File: src/rtl/quadrature_decoder_pkg.sv
// rtl/quadrature_decoder_pkg.sv - shared constants, state enum and Gray helper for the quadrature decoder
package quadrature_decoder_pkg;

  // Clockwise Gray sequence of the {A,B} pair
  localparam logic [1:0] GRAY_S0 = 2'b00;
  localparam logic [1:0] GRAY_S1 = 2'b01;
  localparam logic [1:0] GRAY_S2 = 2'b11;
  localparam logic [1:0] GRAY_S3 = 2'b10;

  // Position deltas; the paddle logic compares its difference against these
  localparam logic [1:0] STEP_POS = 2'b01;
  localparam logic [1:0] STEP_NEG = 2'b11;

  typedef enum logic {
    ST_INIT = 1'b0,
    ST_RUN  = 1'b1
  } state_t;

  // Next {A,B} pair one clockwise detent after s
  function automatic logic [1:0] cw_next(input logic [1:0] s);
    logic [1:0] n;
    case (s)
      GRAY_S0: n = GRAY_S1;
      GRAY_S1: n = GRAY_S2;
      GRAY_S2: n = GRAY_S3;
      default: n = GRAY_S0;
    endcase
    return n;
  endfunction

endpackage

File: src/rtl/quadrature_decoder_debounce_sync.sv
// rtl/quadrature_decoder_debounce_sync.sv - synchroniser plus debouncer for one raw encoder pin
module quadrature_decoder_debounce_sync
  import quadrature_decoder_pkg::*;
#(
  parameter int SYNC_STAGES     = 2,
  parameter int DEBOUNCE_CYCLES = 16
) (
  input  logic clk,
  input  logic reset,
  input  logic pin,
  input  logic load,
  output logic sync,
  output logic level
);

  localparam int CNT_W = $clog2(DEBOUNCE_CYCLES + 1);
  localparam logic [CNT_W-1:0] CNT_LAST = CNT_W'(DEBOUNCE_CYCLES - 1);

  logic [SYNC_STAGES-1:0] sync_q;
  logic [CNT_W-1:0]       cnt;

  assign sync = sync_q[SYNC_STAGES-1];

  // Metastability chain; only its last stage is used downstream
  always_ff @(posedge clk or negedge reset) begin
    if (!reset) begin
      sync_q <= '0;
    end else begin
      sync_q <= {sync_q[SYNC_STAGES-2:0], pin};
    end
  end

  // Accept a new level only after it has held for DEBOUNCE_CYCLES cycles; load forces it
  always_ff @(posedge clk or negedge reset) begin
    if (!reset) begin
      cnt   <= '0;
      level <= 1'b0;
    end else if (load) begin
      cnt   <= '0;
      level <= sync;
    end else if (sync == level) begin
      cnt <= '0;
    end else if (cnt == CNT_LAST) begin
      cnt   <= '0;
      level <= sync;
    end else begin
      cnt <= cnt + 1'b1;
    end
  end

endmodule

File: src/rtl/quadrature_decoder.sv
// rtl/quadrature_decoder.sv - debounced quadrature encoder to 2-bit wrapping position with step pulses
module quadrature_decoder
  import quadrature_decoder_pkg::*;
#(
  parameter int DEBOUNCE_CYCLES = 16,
  parameter int SYNC_STAGES     = 2
) (
  input  logic       clk,
  input  logic       reset,
  input  logic       enc_a,
  input  logic       enc_b,
  output logic [1:0] encoder_value,
  output logic       step_cw,
  output logic       step_ccw,
  output logic       error
);

  localparam int INIT_W = $clog2(SYNC_STAGES + 1);
  localparam logic [INIT_W-1:0] INIT_LAST = INIT_W'(SYNC_STAGES);

  state_t            state;
  logic [INIT_W-1:0] init_cnt;
  logic [1:0]        prev_ab;
  logic              sync_a, sync_b;
  logic              deb_a, deb_b;
  logic              load;
  logic [1:0]        sync_ab, deb_ab;

  assign sync_ab = {sync_a, sync_b};
  assign deb_ab  = {deb_a, deb_b};
  // Once the sync chains hold real pin levels, seed the debouncers so a non-00 rest detent is not counted
  assign load    = (state == ST_INIT) && (init_cnt == INIT_LAST);

  quadrature_decoder_debounce_sync #(
    .SYNC_STAGES    (SYNC_STAGES),
    .DEBOUNCE_CYCLES(DEBOUNCE_CYCLES)
  ) u_deb_a (
    .clk  (clk),
    .reset(reset),
    .pin  (enc_a),
    .load (load),
    .sync (sync_a),
    .level(deb_a)
  );

  quadrature_decoder_debounce_sync #(
    .SYNC_STAGES    (SYNC_STAGES),
    .DEBOUNCE_CYCLES(DEBOUNCE_CYCLES)
  ) u_deb_b (
    .clk  (clk),
    .reset(reset),
    .pin  (enc_b),
    .load (load),
    .sync (sync_b),
    .level(deb_b)
  );

  // INIT absorbs the resting pin levels; RUN classifies each debounced pair change
  always_ff @(posedge clk or negedge reset) begin
    if (!reset) begin
      state         <= ST_INIT;
      init_cnt      <= '0;
      prev_ab       <= GRAY_S0;
      encoder_value <= 2'b00;
      step_cw       <= 1'b0;
      step_ccw      <= 1'b0;
      error         <= 1'b0;
    end else begin
      step_cw  <= 1'b0;
      step_ccw <= 1'b0;
      error    <= 1'b0;
      case (state)
        ST_INIT: begin
          if (load) begin
            prev_ab <= sync_ab;
            state   <= ST_RUN;
          end else begin
            init_cnt <= init_cnt + 1'b1;
          end
        end
        ST_RUN: begin
          if (deb_ab != prev_ab) begin
            prev_ab <= deb_ab;
            if (deb_ab == cw_next(prev_ab)) begin
              encoder_value <= encoder_value + STEP_POS;
              step_cw       <= 1'b1;
            end else if (prev_ab == cw_next(deb_ab)) begin
              encoder_value <= encoder_value + STEP_NEG;
              step_ccw      <= 1'b1;
            end else begin
              error <= 1'b1;
            end
          end
        end
        default: state <= ST_INIT;
      endcase
    end
  end

endmodule

File: config.mk
export PLATFORM = asap7
export DESIGN_NAME = quadrature_decoder
export DESIGN_NICKNAME = d
export VERILOG_FILES = /design/src/rtl/quadrature_decoder_pkg.sv /design/src/rtl/quadrature_decoder_debounce_sync.sv /design/src/rtl/quadrature_decoder.sv
export SDC_FILE = /design/constraint.sdc
export NUM_CORES = 1
export LEC_CHECK = 0
export ABC_CLOCK_PERIOD_IN_PS = 205
export BUFFER_PORTS_ARGS = -buffer_cell BUFx2_ASAP7_75t_R
export CORE_AREA = 1.2 1.2 6.7 6.9
export CORNER = BC
export CTS_BUF_LIST = BUFx2_ASAP7_75t_R
export CTS_CLUSTER_DIAMETER = 30
export CTS_CLUSTER_SIZE = 10
export DETAILED_ROUTE_END_ITERATION = 6
export DIE_AREA = 0 0 7.9 8.1
export HOLD_SLACK_MARGIN = 6.0
export PLACE_DENSITY_LB_ADDON = 0.25
export SYNTH_ARGS = -nofsm -noshare
export SYNTH_HDL_FRONTEND = slang
export SYNTH_SLANG_ARGS = --single-unit
File: constraint.sdc
# times in ps, capacitances in fF
create_clock -name clk -period 205 [get_ports clk]
set_input_delay 10.25 -clock clk [delete_from_list [all_inputs] [get_ports clk]]
set_output_delay 10.25 -clock clk [all_outputs]
set_load 3 [all_outputs]
==> results.yml <==
logic_synthesis:
  synth.cell_area_um2: 17.3
  syn_area_per_cell_um2: 0.170
  syn_inst: 102
  synth_seq_cells: 26
  synth_top_area_cell: "DFFASRHQNx1"
  synth_top_area_share_pct: 56.9
  synth_area_leaders: "DFFASRHQNx1, XOR2x2, AND3x1, INVx1, XNOR2x2"
  synthDistinctLibCells: 23
  synth-seq-area-share_pct: 56.9
  yosysWarnings: 1
final_layout:
  nNetsFinal: 154
  antennaDiodeCount: 0
  drive_gt1_share_pct: 32.2
  final_cell_mix: "DFFASRHQNx1, TIEHIx1, BUFx2, INVx1, AND3x1"
  fillCellCount: 145
  fin_util_pct: 71.4
  syn_to_final_growth_pct: 21.5
timing:
  rsz0062_at_grt: "false"
  setup_viol: 0
  layout_setup_ws_ps: 27.0
  fin_crit_sh_pct: 86.8
  maxSlewViolCount: 0
  post-route-min-period_ps: 178
  timing.final.hold_violations: 0
  fin_worst_skew_ps: 3.46
  tns_ps: 0
  slew_headroom_pct: 74.1
  clock.fmax_mhz: 5620
  fin_hold_ws_ps: 15.5
  tightestPinTransition_ps: 82.8
global_routing:
  grt.total_usage_pct: 4.81
  grt_pass1_vias: 974
  grt_max_degree: 27
  grt_overflow: 0
  grt_pass1_wl_um: 406
die:
  io_pins: 9
  fp.dieArea_um2: 64.0
  initial_core_util_pct: 58.8
  rows: 20
  design.core.area_um2: 29.5
  die_w_um: 7.90
  die_h_um: 8.10
clock_network:
  cts.sinks: 26
  cts.path.max_buffers: 2
  clk_pin_slew_ps: 31
  cts_tree: "built"
  cts_setup_buffers: 0
  cts_htree_levels: 1
  clkLatencyLatePin_ps: 37
  cts-root-buf: "BUFx2"
  cts_buffers: 3
critical_path:
  crit_path_max_incr_delay_ps: 63
  path_cells: "INVx8 > OR3x1 > OA211x2 > AOI21x1"
  end_kind: "register"
  worstSetupStartpointType: "register"
  arrival_ps: 204
  path_max_fanout: 10
  slowest_stage: "DFFASRHQNx1"
  critical_path_class: "register to register"
  required_ps: 231
route:
  dr.pass1.iters: 2
  num_vias: 1019
  drc: 0
  antenna_left: 0
  drt_iter0_drc: 31
  routed_via_density: 5.39
  avgRoutedWirePerCell_um: 1.22
  totalWireLength_um: 231
status:
  status: "finished, final reports clean"
pwr:
  sw_frac_of_total_pct: 32.6
  ir_drop_mv: 8.02
  p_seq_share_pct: 49.5
  pwr-share-comb_pct: 29.4
  p_int_mw: 0.252
  p_per_area_nw_per_um2: 17800
  power.switching_mw: 0.122
  pwr-share-clk_pct: 21.0
  p_leak_nw: 9.67
place:
  dp_hpwl_um: 172
  routabilityCongestion: 0.477
  pre_cts_ws_ps: 30.6
  port_buffers: 8
hold_path:
  hp-class: "input pin to async pin"
job:
  maxCapViolCount: 0
[through the flow]
| stage | instance area (um2) | std cells | power (mW) |
|---|---|---|---|
| final | 21.0 | 189 | 0.375 |
| after global routing | 21.0 | 189 | 0.388 |
| after CTS | 21.0 | 189 | 0.376 |
| after detailed placement | 20.0 | 174 | 0.297 |
| after global placement | 20.0 | 174 | 0.295 |
| after floorplan | 18.4 | 127 | 0.274 |
[power by group through the flow]
stage	combinational, mW	sequential, mW	clock [mW]
final	0.110	0.186	0.0788
after global routing	0.115	0.187	0.0852
after CTS	0.111	0.186	0.0793
after detailed placement	0.106	0.190	0
after global placement	0.105	0.190	0
after floorplan	0.0859	0.188	0
[final cells by class]
| class | instances | area [um2] | area share [%] |
|---|---|---|---|
| Inverter | 15 | 0.758 | 3.60 |
| Clock buffer | 3 | 0.219 | 1.04 |
| Sequential cell | 26 | 9.86 | 46.8 |
| Tap cell | 40 | 1.17 | 5.54 |
| Tie cell | 26 | 1.14 | 5.41 |
| Timing Repair Buffer | 20 | 1.47 | 7.00 |
| Multi-Input combinational cell | 58 | 6.37 | 30.3 |
| Clock inverter | 1 | 0.0583 | 0.277 |
[state kept, by name, indices dropped and copies added (netlist names)]
| register | count |
|---|---|
| encoder_value | 2 |
| error | 1 |
| init_cnt | 2 |
| prev_ab | 2 |
| state | 1 |
| step_ccw | 1 |
| step_cw | 1 |
| u_deb_a.cnt | 5 |
| u_deb_a.level | 1 |
| u_deb_a.sync_q | 2 |
| u_deb_b.cnt | 5 |
| u_deb_b.level | 1 |
| u_deb_b.sync_q | 2 |
[what timing repair did]
action | CTS | global route
gates resized for setup | 0 | 0
hold buffers | 11 | 0
endpoints found under the hold margin | 28 | 0
[path summary, 6_finish.rpt]
check | startpoint | to | slack, ps | cells past startpoint
setup / recovery | state$_DFF_PN0_ | u_deb_a.level$_DFFE_PN0P_ | 27 | 4
hold / removal | reset | encoder_value[1]$_DFFE_PN0P_ | 15 | 4
max in group asynchronous | reset | u_deb_b.level$_DFFE_PN0P_ | 170 | 4
hold reg to reg | u_deb_a.sync_q[0]$_DFF_PN0_ | u_deb_a.sync_q[1]$_DFF_PN0_ | 30 | 1
setup reg to reg | state$_DFF_PN0_ | u_deb_a.level$_DFFE_PN0P_ | 27 | 4
min in group clk | enc_a | u_deb_a.sync_q[0]$_DFF_PN0_ | 17 | 5
[layer usage]
metal | global-route usage (%) | part of all wire [%] | up-vias | wire, um
M4 | 1.73 | 7.4 | 6 | 17
M3 | 10.3 | 56 | 42 | 129
M6 | 0 | 0 | 0 | 0
M5 | 1.48 | 1.7 | 0 | 4
M1 | - | - | 395 | -
M2 | 9.96 | 35 | 576 | 80
M7 | 0 | 0 | - | 0
[worst max-delay path: cells and delay by family (launching register included)]
family,cells,cell delay (ps)
AOI/OAI and AO/OA,2,50
buffers and inverters,1,10
and+or+nand+nor,1,43
DFF,1,63
[kinds of logic (layout without fill, tap and decap cells)]
| family | after synthesis | in the layout | share of synthesized area [%] |
|---|---|---|---|
| xor gates and xnor gates | 11 | 11 | 10.3 |
| and+or+nand+nor | 33 | 33 | 17.3 |
| AOI/OAI and AO/OA | 14 | 14 | 9.18 |
| DFF | 26 | 26 | 56.9 |
| other | 1 | 26 | 0.253 |
| buffers and inverters | 17 | 39 | 6.06 |
[cell usage after synthesis, drive strengths merged]
master      n
AND4        2
XNOR2       4
BUF         2
NOR2        2
AOI211      2
OR4         2
NAND2       3
DFFASRHQN  26
AO21        5
TIEHI       1
OR3         3
OAI21       3
AOI21       2
AND2        5
OA21        1
XOR2        7
OA211       1
OR2         4
INV        15
AND3       12
Power figures use the tool's default switching activity.
